--- config.mk ---
export PLATFORM = ihp-sg13g2
export DESIGN_NAME = rx_ctrl_sys
export DESIGN_NICKNAME = d
export VERILOG_FILES = /design/src/rtl/rx_ctrl_sys.sv
export SDC_FILE = /design/constraint.sdc
export NUM_CORES = 1
export LEC_CHECK = 0
export ABC_AREA = 1
export BUFFER_PORTS_ARGS = -buffer_cell sg13g2_buf_2
export CAP_MARGIN = 20
export CORE_ASPECT_RATIO = 0.75
export CORE_MARGIN = 25
export CORE_UTILIZATION = 33
export CTS_BUF_LIST = sg13g2_buf_8
export CTS_CLUSTER_DIAMETER = 30
export DETAILED_ROUTE_END_ITERATION = 16
export PLACE_DENSITY = 0.62
export SLEW_MARGIN = 30
export SYNTH_ARGS = -nofsm -noshare
export SYNTH_HDL_FRONTEND = slang
export SYNTH_SLANG_ARGS = --single-unit
--- constraint.sdc ---
create_clock -name CLK -period 0.97 [get_ports CLK]
set_input_delay 0.097 -clock CLK [delete_from_list [all_inputs] [get_ports CLK]]
set_output_delay 0.097 -clock CLK [all_outputs]
set_load 0.1 [all_outputs]
--- src/rtl/rx_ctrl_sys.sv ---
// Receive-side command controller: turns UART RX byte frames into register-file writes/reads
// and ALU operations. Optional inter-byte frame timeout is enabled by defining RX_TIMEOUT_EN.
module rx_ctrl_sys #(
    parameter int unsigned DATA_WIDTH     = 8,
    parameter int unsigned ADDR_WIDTH     = 4,
    parameter int unsigned FUN_WIDTH      = 4,
    parameter int unsigned TIMEOUT_CYCLES = 1024
) (
    input  logic                  CLK,
    input  logic                  RST,
    input  logic                  RX_D_VLD,
    input  logic [DATA_WIDTH-1:0] RX_P_Data,
    input  logic                  Rd_D_Vld,
    input  logic                  ALU_OUT_Valid,
    output logic                  WrEn,
    output logic                  RdEn,
    output logic [ADDR_WIDTH-1:0] Address,
    output logic [DATA_WIDTH-1:0] WrData,
    output logic                  ALU_EN,
    output logic [FUN_WIDTH-1:0]  ALU_FUN,
    output logic                  CLK_GATE_EN,
    output logic                  CMD_BUSY,
    output logic                  FRAME_ERR
);

    localparam logic [DATA_WIDTH-1:0] CmdWr    = DATA_WIDTH'(8'hAA);
    localparam logic [DATA_WIDTH-1:0] CmdRd    = DATA_WIDTH'(8'hBB);
    localparam logic [DATA_WIDTH-1:0] CmdAluOp = DATA_WIDTH'(8'hCC);
    localparam logic [DATA_WIDTH-1:0] CmdAlu   = DATA_WIDTH'(8'hDD);

    typedef enum logic [3:0] {
        StIdle    = 4'd0,
        StWrAddr  = 4'd1,
        StWrData  = 4'd2,
        StRdAddr  = 4'd3,
        StRdWait  = 4'd4,
        StOpA     = 4'd5,
        StOpB     = 4'd6,
        StFun     = 4'd7,
        StAluWait = 4'd8
    } state_e;

    state_e                state_q, state_d;
    logic                  wr_en_q, wr_en_d;
    logic                  rd_en_q, rd_en_d;
    logic                  alu_en_q, alu_en_d;
    logic                  clk_gate_en_q, clk_gate_en_d;
    logic                  cmd_busy_q, cmd_busy_d;
    logic [ADDR_WIDTH-1:0] address_q, address_d;
    logic [DATA_WIDTH-1:0] wr_data_q, wr_data_d;
    logic [FUN_WIDTH-1:0]  alu_fun_q, alu_fun_d;

`ifdef RX_TIMEOUT_EN
    localparam int unsigned CntW = $clog2(TIMEOUT_CYCLES + 1);

    logic [CntW-1:0] cnt_q, cnt_d;
    logic            frame_err_q, frame_err_d;
    logic            timed_state;
`endif

    always_comb begin
        state_d       = state_q;
        wr_en_d       = 1'b0;
        rd_en_d       = 1'b0;
        alu_en_d      = 1'b0;
        clk_gate_en_d = 1'b0;
        address_d     = address_q;
        wr_data_d     = wr_data_q;
        alu_fun_d     = alu_fun_q;

        case (state_q)
            StIdle: begin
                if (RX_D_VLD) begin
                    if (RX_P_Data == CmdWr) begin
                        state_d = StWrAddr;
                    end else if (RX_P_Data == CmdRd) begin
                        state_d = StRdAddr;
                    end else if (RX_P_Data == CmdAluOp) begin
                        state_d = StOpA;
                    end else if (RX_P_Data == CmdAlu) begin
                        state_d = StFun;
                    end
                end
            end
            StWrAddr: begin
                if (RX_D_VLD) begin
                    address_d = RX_P_Data[ADDR_WIDTH-1:0];
                    state_d   = StWrData;
                end
            end
            StWrData: begin
                if (RX_D_VLD) begin
                    wr_data_d = RX_P_Data;
                    wr_en_d   = 1'b1;
                    state_d   = StIdle;
                end
            end
            StRdAddr: begin
                if (RX_D_VLD) begin
                    address_d = RX_P_Data[ADDR_WIDTH-1:0];
                    rd_en_d   = 1'b1;
                    state_d   = StRdWait;
                end
            end
            StRdWait: begin
                if (Rd_D_Vld) begin
                    state_d = StIdle;
                end
            end
            StOpA: begin
                if (RX_D_VLD) begin
                    address_d = '0;
                    wr_data_d = RX_P_Data;
                    wr_en_d   = 1'b1;
                    state_d   = StOpB;
                end
            end
            StOpB: begin
                if (RX_D_VLD) begin
                    address_d = ADDR_WIDTH'(1);
                    wr_data_d = RX_P_Data;
                    wr_en_d   = 1'b1;
                    state_d   = StFun;
                end
            end
            StFun: begin
                if (RX_D_VLD) begin
                    alu_fun_d     = RX_P_Data[FUN_WIDTH-1:0];
                    alu_en_d      = 1'b1;
                    clk_gate_en_d = 1'b1;
                    state_d       = StAluWait;
                end
            end
            StAluWait: begin
                // Gate stays open until the cycle after the ALU reports completion.
                clk_gate_en_d = ~ALU_OUT_Valid;
                if (ALU_OUT_Valid) begin
                    state_d = StIdle;
                end
            end
            default: begin
                state_d = StIdle;
            end
        endcase

`ifdef RX_TIMEOUT_EN
        timed_state = (state_q == StWrAddr) || (state_q == StWrData) || (state_q == StRdAddr) ||
                      (state_q == StOpA) || (state_q == StOpB) || (state_q == StFun);
        frame_err_d = 1'b0;
        if (!timed_state || RX_D_VLD) begin
            cnt_d = '0;
        end else if (cnt_q == CntW'(TIMEOUT_CYCLES - 1)) begin
            // No byte arrived this cycle, so no strobe or field update is pending.
            cnt_d       = '0;
            state_d     = StIdle;
            frame_err_d = 1'b1;
        end else begin
            cnt_d = cnt_q + CntW'(1);
        end
`endif

        cmd_busy_d = (state_d != StIdle);
    end

    always_ff @(posedge CLK) begin
        if (RST) begin
            state_q       <= StIdle;
            wr_en_q       <= 1'b0;
            rd_en_q       <= 1'b0;
            alu_en_q      <= 1'b0;
            clk_gate_en_q <= 1'b0;
            cmd_busy_q    <= 1'b0;
            address_q     <= '0;
            wr_data_q     <= '0;
            alu_fun_q     <= '0;
        end else begin
            state_q       <= state_d;
            wr_en_q       <= wr_en_d;
            rd_en_q       <= rd_en_d;
            alu_en_q      <= alu_en_d;
            clk_gate_en_q <= clk_gate_en_d;
            cmd_busy_q    <= cmd_busy_d;
            address_q     <= address_d;
            wr_data_q     <= wr_data_d;
            alu_fun_q     <= alu_fun_d;
        end
    end

`ifdef RX_TIMEOUT_EN
    always_ff @(posedge CLK) begin
        if (RST) begin
            cnt_q       <= '0;
            frame_err_q <= 1'b0;
        end else begin
            cnt_q       <= cnt_d;
            frame_err_q <= frame_err_d;
        end
    end

    assign FRAME_ERR = frame_err_q;
`else
    assign FRAME_ERR = 1'b0;
`endif

    assign WrEn        = wr_en_q;
    assign RdEn        = rd_en_q;
    assign ALU_EN      = alu_en_q;
    assign CLK_GATE_EN = clk_gate_en_q;
    assign CMD_BUSY    = cmd_busy_q;
    assign Address     = address_q;
    assign WrData      = wr_data_q;
    assign ALU_FUN     = alu_fun_q;

endmodule

--- ihp-sg13g2_excerpts/config.mk ---
# Excerpt of ihp-sg13g2/config.mk
# A value set with ?= is a default, which the design's own settings replace.
export DONT_USE_CELLS += \
sg13g2_lgcp_1 \
sg13g2_sighold \
sg13g2_slgcp_1 \
sg13g2_dfrbp_2
export IO_PLACER_V ?= Metal2
export IO_PLACER_H ?= Metal3
export CORE_MARGIN ?= 17.5
export PLACE_DENSITY ?= 0.65
export MIN_ROUTING_LAYER    ?= Metal2
export MAX_ROUTING_LAYER    ?= Metal5
--- ihp-sg13g2_excerpts/tech.lef ---
# Excerpt of ihp-sg13g2/lef/sg13g2_tech.lef
LAYER Metal2
  TYPE ROUTING ;
  DIRECTION VERTICAL ;
  PITCH 0.48 ;
  WIDTH 0.20 ;
END Metal2
LAYER Metal3
  TYPE ROUTING ;
  DIRECTION HORIZONTAL ;
  PITCH 0.42 ;
  WIDTH 0.20 ;
END Metal3
LAYER Metal4
  TYPE ROUTING ;
  DIRECTION VERTICAL ;
  PITCH 0.48 ;
  WIDTH 0.20 ;
END Metal4
LAYER Metal5
  TYPE ROUTING ;
  DIRECTION HORIZONTAL ;
  PITCH 0.42 ;
  WIDTH 0.20 ;
END Metal5
# Excerpt of ihp-sg13g2/lef/sg13g2_stdcell.lef
SITE CoreSite
  CLASS CORE ;
  SIZE 0.48 BY 3.78 ;
END CoreSite
--- ihp-sg13g2_excerpts/setRC.tcl ---
# Excerpt of ihp-sg13g2/setRC.tcl
# kohm/um and pF/um, for estimates until the routed wires are extracted.
set_layer_rc -layer Metal2 -resistance 2.53519E-03 -capacitance 1.69121E-04
set_layer_rc -layer Metal3 -resistance 1.54329E-03 -capacitance 1.82832E-04
set_layer_rc -layer Metal4 -resistance 6.31424E-04 -capacitance 1.66454E-04
set_layer_rc -layer Metal5 -resistance 6.84051E-04 -capacitance 8.57431E-05
set_wire_rc -signal -resistance 2.07259E-03 -capacitance 1.73072E-04
set_wire_rc -clock -resistance 2.48603E-03 -capacitance 1.44812E-04
--- ihp-sg13g2_excerpts/cells.lib ---
/* Parts of the Liberty data used for synthesis and timing (excerpt, values as in the source).
   Cells: for some kinds of gate, the type with the most total area after synthesis. It also covers
   part of the worst setup path after synthesis. Delay tables are given for some arcs of that path,
   cut to the rows and columns near its slews and loads. Of an arc's conditions, only those that set
   its delay on the path are kept. The other tables are samples, cut to their first index points.
   Everything else is left out. */
/* ihp-sg13g2/lib/sg13g2_stdcell_typ_1p20V_25C.lib */
library (sg13g2_stdcell_typ_1p20V_25C) {
  delay_model : table_lookup;
  capacitive_load_unit (1,pf);
  leakage_power_unit : "1pW";
  time_unit : "1ns";
  voltage_unit : "1V";
  nom_temperature : 25;
  nom_voltage : 1.2;
  operating_conditions (sg13g2_stdcell_typ_1p20V_25C) {
    process : 1;
    temperature : 25;
    voltage : 1.2;
  }
  power_lut_template (POWER_7x7ds1) {
    variable_1 : input_transition_time;
    variable_2 : total_output_net_capacitance;
  }
  lu_table_template (TIMING_DELAY_7x7ds1) {
    variable_1 : input_net_transition;
    variable_2 : total_output_net_capacitance;
  }
  power_lut_template (passive_POWER_7x1ds1) {
    variable_1 : input_transition_time;
  }
  cell (sg13g2_a21oi_1) {
    area : 9.072;
    cell_leakage_power : 114.477;
    pin (Y) {
      direction : "output";
      function : "!((A1*A2)+B1)";
      timing () {
        related_pin : "B1";
        timing_sense : negative_unate;
        timing_type : combinational;
        when : "(A1 * !A2)";
        cell_fall (TIMING_DELAY_7x7ds1) {
          index_1 ("0.0186, 0.0966");
          index_2 ("0.001, 0.0234, 0.039");
          values ( \
            "0.0222611, 0.0743531, 0.10908", \
            "0.0440485, 0.120523, 0.158282" \
          );
        }
      }
    }
    pin (A1) {
      direction : "input";
      capacitance : 0.00301392;
    }
    pin (A2) {
      direction : "input";
      capacitance : 0.00304949;
    }
    pin (B1) {
      direction : "input";
      capacitance : 0.00287829;
    }
  }
  cell (sg13g2_dfrbpq_1) {
    area : 48.9888;
    cell_leakage_power : 510.516;
    pin (Q) {
      direction : "output";
      function : "IQ";
      timing () {
        related_pin : "CLK";
        timing_sense : non_unate;
        timing_type : rising_edge;
        cell_rise (TIMING_DELAY_7x7ds1) {
          index_1 ("0.0186, 0.0966, 0.174");
          index_2 ("0.001, 0.0234");
          values ( \
            "0.156312, 0.221556", \
            "0.193883, 0.259702", \
            "0.219552, 0.28525" \
          );
        }
      }
    }
    pin (CLK) {
      direction : "input";
      capacitance : 0.00276968;
      internal_power () {
        rise_power (passive_POWER_7x1ds1) {
          index_1 ("0.0186, 0.0966");
          values ( \
            "0.0110468, 0.0106605" \
          );
        }
      }
    }
    pin (D) {
      direction : "input";
      capacitance : 0.00141962;
    }
    pin (RESET_B) {
      direction : "input";
      capacitance : 0.00508666;
    }
    ff (IQ,IQN) {
      clear : "RESET_B'";
      clocked_on : "CLK";
      next_state : "D";
    }
  }
  cell (sg13g2_inv_4) {
    area : 10.8864;
    pin (Y) {
      direction : "output";
      function : "!(A)";
      timing () {
        related_pin : "A";
        timing_sense : negative_unate;
        timing_type : combinational;
        cell_fall (TIMING_DELAY_7x7ds1) {
          index_1 ("0.0186, 0.0966");
          index_2 ("0.001, 0.0936");
          values ( \
            "0.0162646, 0.0721143", \
            "0.0319803, 0.117677" \
          );
        }
      }
    }
    pin (A) {
      direction : "input";
      capacitance : 0.0112211;
    }
  }
  cell (sg13g2_nand2_1) {
    area : 7.2576;
    cell_leakage_power : 81.2456;
    pin (Y) {
      direction : "output";
      function : "!(A*B)";
      internal_power () {
        related_pin : "B";
        rise_power (POWER_7x7ds1) {
          index_1 ("0.0186, 0.0966, 0.174");
          index_2 ("0.001, 0.0234");
          values ( \
            "0.00191815, 0.00206323", \
            "0.00176814, 0.00192937", \
            "0.00188254, 0.00186873" \
          );
        }
      }
    }
    pin (A) {
      direction : "input";
      capacitance : 0.00288593;
    }
    pin (B) {
      direction : "input";
      capacitance : 0.00297812;
    }
  }
  cell (sg13g2_nand3_1) {
    area : 9.072;
    pin (Y) {
      direction : "output";
      function : "!(A*B*C)";
      timing () {
        related_pin : "A";
        timing_sense : negative_unate;
        timing_type : combinational;
        cell_fall (TIMING_DELAY_7x7ds1) {
          index_1 ("0.0186, 0.0966, 0.174");
          index_2 ("0.001, 0.0234");
          values ( \
            "0.0439296, 0.180243", \
            "0.0694206, 0.217081", \
            "0.0856332, 0.252329" \
          );
        }
      }
    }
    pin (A) {
      direction : "input";
      capacitance : 0.00287977;
    }
    pin (B) {
      direction : "input";
      capacitance : 0.00300949;
    }
    pin (C) {
      direction : "input";
      capacitance : 0.00297917;
    }
  }
  cell (sg13g2_nor2_1) {
    area : 7.2576;
    cell_leakage_power : 82.9235;
    pin (Y) {
      direction : "output";
      function : "!(A+B)";
    }
    pin (A) {
      direction : "input";
      capacitance : 0.00304068;
    }
    pin (B) {
      direction : "input";
      capacitance : 0.00291906;
    }
  }
  cell (sg13g2_o21ai_1) {
    area : 9.072;
    cell_leakage_power : 126.64;
    pin (Y) {
      direction : "output";
      function : "!((A1+A2)*B1)";
    }
    pin (A1) {
      direction : "input";
      capacitance : 0.00337155;
    }
    pin (A2) {
      direction : "input";
      capacitance : 0.0033406;
    }
    pin (B1) {
      direction : "input";
      capacitance : 0.00320963;
    }
  }
}
Word-level counts from Yosys, hierarchy flattened
Cells that the tools add are included.
Operators by class
  eq/ne operators: 15
  bitwise gates (word level): 4
  mux-type cells: 20
  reduce and logical (&&, ||, !) cells: 11
Operator list (count)
  $mux W4: 16
  $pmux W4 S9: 1
  $eq A8 B8 Y1 const B: 4
  $eq A4 B3 Y1 const B: 4
  $pmux W4 S3: 1
  $eq A4 B2 Y1 const B: 2
  $reduce_or A2 Y1: 4
  $eq A4 B1 Y1 const B: 1
  $eq A4 B4 Y1 const B: 1
  $logic_not A4 Y1: 1
  $ne A2 B2 Y1 const B: 2
  $not A1 Y1: 4
  $reduce_and A2 Y1: 2
  $reduce_and A4 Y1: 1
  $reduce_bool A4 Y1: 1
  $reduce_bool A3 Y1: 1
  $reduce_or A3 Y1: 1
  $ne A2 B1 Y1 const B: 1
  $pmux W1 S2: 1
  $mux W1: 1
Storage, ports and cells
  register bits: 25
  word-level logic and storage cells: 59
  bits of input ports: 13
  output and inout bits: 22

Depth between registers and ports, before layout
  depth after elaboration: 8
  gate-level depth with buffers: 11
  gate-level depth less buffers: 11

Worst setup path before layout
OpenSTA, ideal clock, no wires.
  path kind: flip-flop to flip-flop
  start point: reg state_q[0]
  end point: reg wr_data_q[7], in the netlist WrData[7]
  data required time: 0.846 ns
  path buffers: 2
  library setup time: 0.124 ns
  arrival time: 0.814 ns
  stages on the path, launching flop included: 9
  setup slack: 0.031 ns
  cell sequence: dfrbpq_1 > inv_4 > nor2_2 > nand3_1 > a21o_1 > buf_8 > buf_16 > o21ai_1 > a21oi_1
Between the ends
  word-level cells in the longest chain between the ends: 3
Ends and longest elaborated chain
  start, declared: line 43  | state_e state_q, state_d;
  start signal, assigned: line 167  | state_q <= StIdle;
  start signal, assigned: line 177  | state_q <= state_d;
  $eq A4 B3 Y1 / $eq A4 B2 Y1 (equally long branches): line 71  | case (state_q)
  $reduce_or A3 Y1 (no source line) *
  $reduce_and A2 Y1 (no source line) *
  end signal, assigned: line 184  | wr_data_q <= wr_data_d;
  end, declared: line 50  | logic [DATA_WIDTH-1:0] wr_data_q, wr_data_d;
Mark *: on every way between the ends. The rest lies on a longest branch, timed or not.
A chain may end at the register's enable or synchronous reset.

Worst setup path after layout
  start point: reg state_q[3]
  end point: reg cmd_busy_q, in the netlist CMD_BUSY
Between the ends
  word-level cells in the longest chain between the ends: 7
Ends and longest elaborated chain
  $mux W4: line 80  | end else if (RX_P_Data == CmdAlu) begin
  $mux W4: line 78  | end else if (RX_P_Data == CmdAluOp) begin
  $mux W4: line 76  | end else if (RX_P_Data == CmdRd) begin
  $mux W4: line 74  | if (RX_P_Data == CmdWr) begin
  $mux W4: line 73  | if (RX_D_VLD) begin
  $pmux W4 S9 *: line 71
  $reduce_bool A4 Y1 *: line 162  | cmd_busy_d = (state_d != StIdle);
  end signal, assigned: line 182  | cmd_busy_q <= cmd_busy_d;
  end, declared: line 48  | logic cmd_busy_q, cmd_busy_d;
Marked as above.

Use of the excerpt's cells after synthesis
Instances and area
  dfrbpq_1: count 25, total area 1224.7 µm²
  nand2_1: count 28, total area 203.2 µm²
  a21oi_1: count 20, total area 181.4 µm²
  nor2_1: count 22, total area 159.7 µm²
  o21ai_1: count 17, total area 154.2 µm²
  nand3_1: count 5, total area 45.4 µm²
  inv_4: count 1, total area 10.9 µm²
  types not in the excerpt (17): count 52, total area 430.0 µm²
  total: count 170, total area 2409.5 µm²

Cell delays on the worst setup path before layout
OpenSTA, ideal clock, no wires.
Launch
  path kind: flip-flop to flip-flop
  clock arrival at the launching flip-flop: 0.0000 ns
Arc by arc
  dfrbpq_1: timing arc CLK -> Q, edges rise -> rise, input transition 0.0000 ns, load capacitance 0.0175 pF, arc delay 0.1953 ns, output arrival 0.1953 ns
  inv_4: timing arc A -> Y, edges rise -> fall, input transition 0.0805 ns, load capacitance 0.0114 pF, arc delay 0.0377 ns, output arrival 0.2330 ns
  nor2_2: timing arc B -> Y, edges fall -> rise, input transition 0.0253 ns, load capacitance 0.0152 pF, arc delay 0.0769 ns, output arrival 0.3100 ns
  nand3_1: timing arc A -> Y, edges rise -> fall, input transition 0.0828 ns, load capacitance 0.0056 pF, arc delay 0.0946 ns, output arrival 0.4046 ns
  a21o_1: timing arc A1 -> X, edges fall -> fall, input transition 0.0799 ns, load capacitance 0.0084 pF, arc delay 0.1368 ns, output arrival 0.5414 ns
  buf_8: timing arc A -> X, edges fall -> fall, input transition 0.0436 ns, load capacitance 0.0388 pF, arc delay 0.0883 ns, output arrival 0.6297 ns
  buf_16: timing arc A -> X, edges fall -> fall, input transition 0.0308 ns, load capacitance 0.0300 pF, arc delay 0.0741 ns, output arrival 0.7038 ns
  o21ai_1: timing arc A2 -> Y, edges fall -> rise, input transition 0.0220 ns, load capacitance 0.0030 pF, arc delay 0.0735 ns, output arrival 0.7773 ns
  a21oi_1: timing arc B1 -> Y, edges rise -> fall, input transition 0.0665 ns, load capacitance 0.0014 pF, arc delay 0.0369 ns, output arrival 0.8142 ns
End of the path
  arrival time: 0.8142 ns
  data required time: 0.8456 ns
  setup slack: 0.0314 ns

==> summary.txt <==
status: finished with violations
failing checks: negative setup slack
mapped cell area: 2410 um^2
synth top area cells: dfrbpq_1 51%, nand2_1 8.4%, a21oi_1 7.5%, nor2_1 6.6%, o21ai_1 6.4%
Power Density: 712 nW/um^2
CP Cell Sequence: nand3b_1, nor2_2, inv_2, buf_1, a21oi_1, a21oi_1, nand2_1, nand2_1, nand2_1
total CTS buffers: 5
share of layout cells above drive strength 1: 28.4%
die area: 18400 um^2
Power, Total: 2.32 mW
die height: 124 um
first-pass GRT wire length: 7520 um
Reg clk slew, reported paths: 0.03 ns
PnR worst setup slack: -0.0110 ns
clk buf depth: 2
crit share post-route: 101%
Die X: 149 um
Final Hold Viols: 0
Seq/Total Area, Yosys: 50.8%
total grt overflow: 0
Tightest Pin Transition: 0.219 ns
number of port buffers: 33
hold_ws: 0.176 ns
Slew HR: 91.3%
I/O pins: 35
diodes inserted: 0
post-synthesis register bit count: 25
Setup WS pre-CTS: -0.0159 ns
Final #Nets: 269
most used cell, CP: nand2_1
DR vias/cell: 4.91
final setup vio count: 3
Slew Viols, Final: 0
Hold-fix buffers, CTS: 0
final instance area: 3260 um^2
footprint of the multi-input gates: 998 um^2
CP arrival: 1.01 ns
Total Neg Setup Slack: -0.0132 ns
Synth Instances: 170
total track usage: 3.68%
routability cong.: 0.496
fill cell count: 467
largest net degree at the start of global routing: 9
startpoint types: flip-flop
leak pwr: 243 nW
tap cell count: 0
CP Capture Type: flip-flop
Core Rows: 19
CP max stage delay: 0.21 ns
crit-path max FO: 5
WL/cell: 20.2 um
vias: 1262
initial antenna violation count: 0
Tmin final: 0.981 ns
RSZ-0062 raised after global routing: true
DP HPWL: 4010 um
Placed Cells: 242
critical path data required time: 1.00 ns
CTS tree: done
final wirelength: 5190 um
Bufs and invs on worst path: 2
Largest delay share family, worst path: simple AND/OR/NAND/NOR gates
vias in the first global route: 1285
Area Overhead vs Synth: 35.1%
max cap viols: 0
Layout Utilization: 46.3%
drt pass-1 iters: 4
Setup Crit Path Kind: flip-flop to flip-flop
Avg Cell Area, Syn: 14.2 um^2
clock skew: 0.00192 ns
dpl cell area: 2950 um^2
clk root buf: buf_8
Layout Cells excl Fill: 257
f_max: 1.02 GHz
DRC: 0
Placeable Area: 7030 um^2
worst min path class: primary input to flip-flop
H-tree levels: 2
Initial Util: 34.3%
Clock Sink Count: 25
worst-path cell with the longest stage delay: dfrbpq_2
Iter 0 DRT Violations: 58
DRT antenna net count: 0
Distinct cells, synth: 24
Ys Warns: 1
clock latency on the worst-skew pair: 0.14 ns
Register Area: 1230 um^2
post-synth top area share: 50.8%
cell accounting for the most synthesized area: dfrbpq_1
max-fanout violation count: 0
Peak VDD IR: 6030 uV
==> layout make-up <==
cell class / count / share of cell area, %
clock buffers: 5 / 3.62
clock inverters: 3 / 0.502
inverters: 30 / 5.46
multi-input cells: 108 / 30.7
flip-flops and latches: 25 / 37.8
tie cells: 26 / 5.80
repair buffers: 60 / 16.2
==> final timing paths <==
path | start | to | slack, ns | depth (start not counted)
setup reg to reg | state_q[3] | CMD_BUSY | -0.01 | 9
hold reg to reg | ALU_FUN[3] | ALU_FUN[3] | 0.29 | 2
setup / recovery | state_q[3] | CMD_BUSY | -0.01 | 9
hold / removal | RX_P_Data[6] | WrData[6] | 0.18 | 3
==> logic make-up (layout without fill, tap and decap cells) <==
group / Yosys count / in the layout / synth area share, %
other: 2 / 26 / 0.602
flip-flops: 25 / 25 / 50.8
AO/OA/AOI/OAI: 39 / 39 / 14.9
buffers and inverters: 35 / 98 / 10.9
AND/OR/NAND/NOR: 69 / 69 / 22.7
==> worst min-delay path: stages <==
cell and delay, ns:
buf_2 0.07, o21ai_1 0.09, a21oi_1 0.04
==> Yosys cell counts <==
library cell / instances
nand2_2: 2
buf_2: 1
dfrbpq_1: 25
nor2_1: 22
nand2b_1: 1
a21oi_1: 20
nand3b_1: 2
nor2_2: 1
a21o_1: 1
inv_2: 1
tiehi: 1
inv_1: 28
a22oi_1: 1
tielo: 1
nand2_1: 28
nand3_1: 5
buf_16: 1
inv_4: 1
buf_1: 2
and2_1: 2
nor2b_1: 1
buf_8: 1
o21ai_1: 17
nor3_1: 5
==> layout by cell type, fill, tap and decap left out <==
cell,Yosys,final
buf_2,1,37
inv_1,28,29
nand2_1,28,26
tiehi,1,25
dfrbpq_1,25,22
buf_1,2,21
o21ai_1,17,17
a21oi_1,20,16
nor2_1,22,14
nor2_2,1,9
buf_8,1,6
nand3_1,5,5
nand2_2,2,4
nor3_2,0,4
a21oi_2,0,4
dfrbpq_2,0,3
inv_2,1,2
and2_1,2,2
inv_4,1,2
nand3b_1,2,2
nand2b_1,1,1
nor3_1,5,1
a22oi_1,1,1
nor2b_2,0,1
a21o_1,1,1
tielo,1,1
buf_4,0,1
==> routing by layer <==
layer	wire, um	up-vias	share of wire [%]	GRT usage, %
Metal1	-	699	-	-
Metal2	2670	541	51	7.96
Metal3	2380	22	46	6.72
Metal4	142	0	2.7	0.123
Metal5	0	-	0	0
==> where the power goes <==
group / switching [mW] / internal (mW) / total, mW
logic: 0.166 / 0.0631 / 0.229
clock network: 0.264 / 0.390 / 0.654
registers: 0.00784 / 1.43 / 1.43
==> registers in the layout (all words and copies together), names as in the netlist <==
signal / flops
WrData: 8
CMD_BUSY: 1
Address: 4
ALU_EN: 1
ALU_FUN: 4
WrEn: 1
CLK_GATE_EN: 1
state_q: 4
RdEn: 1
==> what timing repair did <==
action / in CTS / in global routing
cloned: 0 / 0
resized for setup: 5 / 23
setup buffers: 0 / 7
pin swaps: 0 / 8
endpoints found under the setup margin: 3 / 17
hold endpoints to repair: 0 / 0
Note: power is estimated with default switching activity, not from simulation.
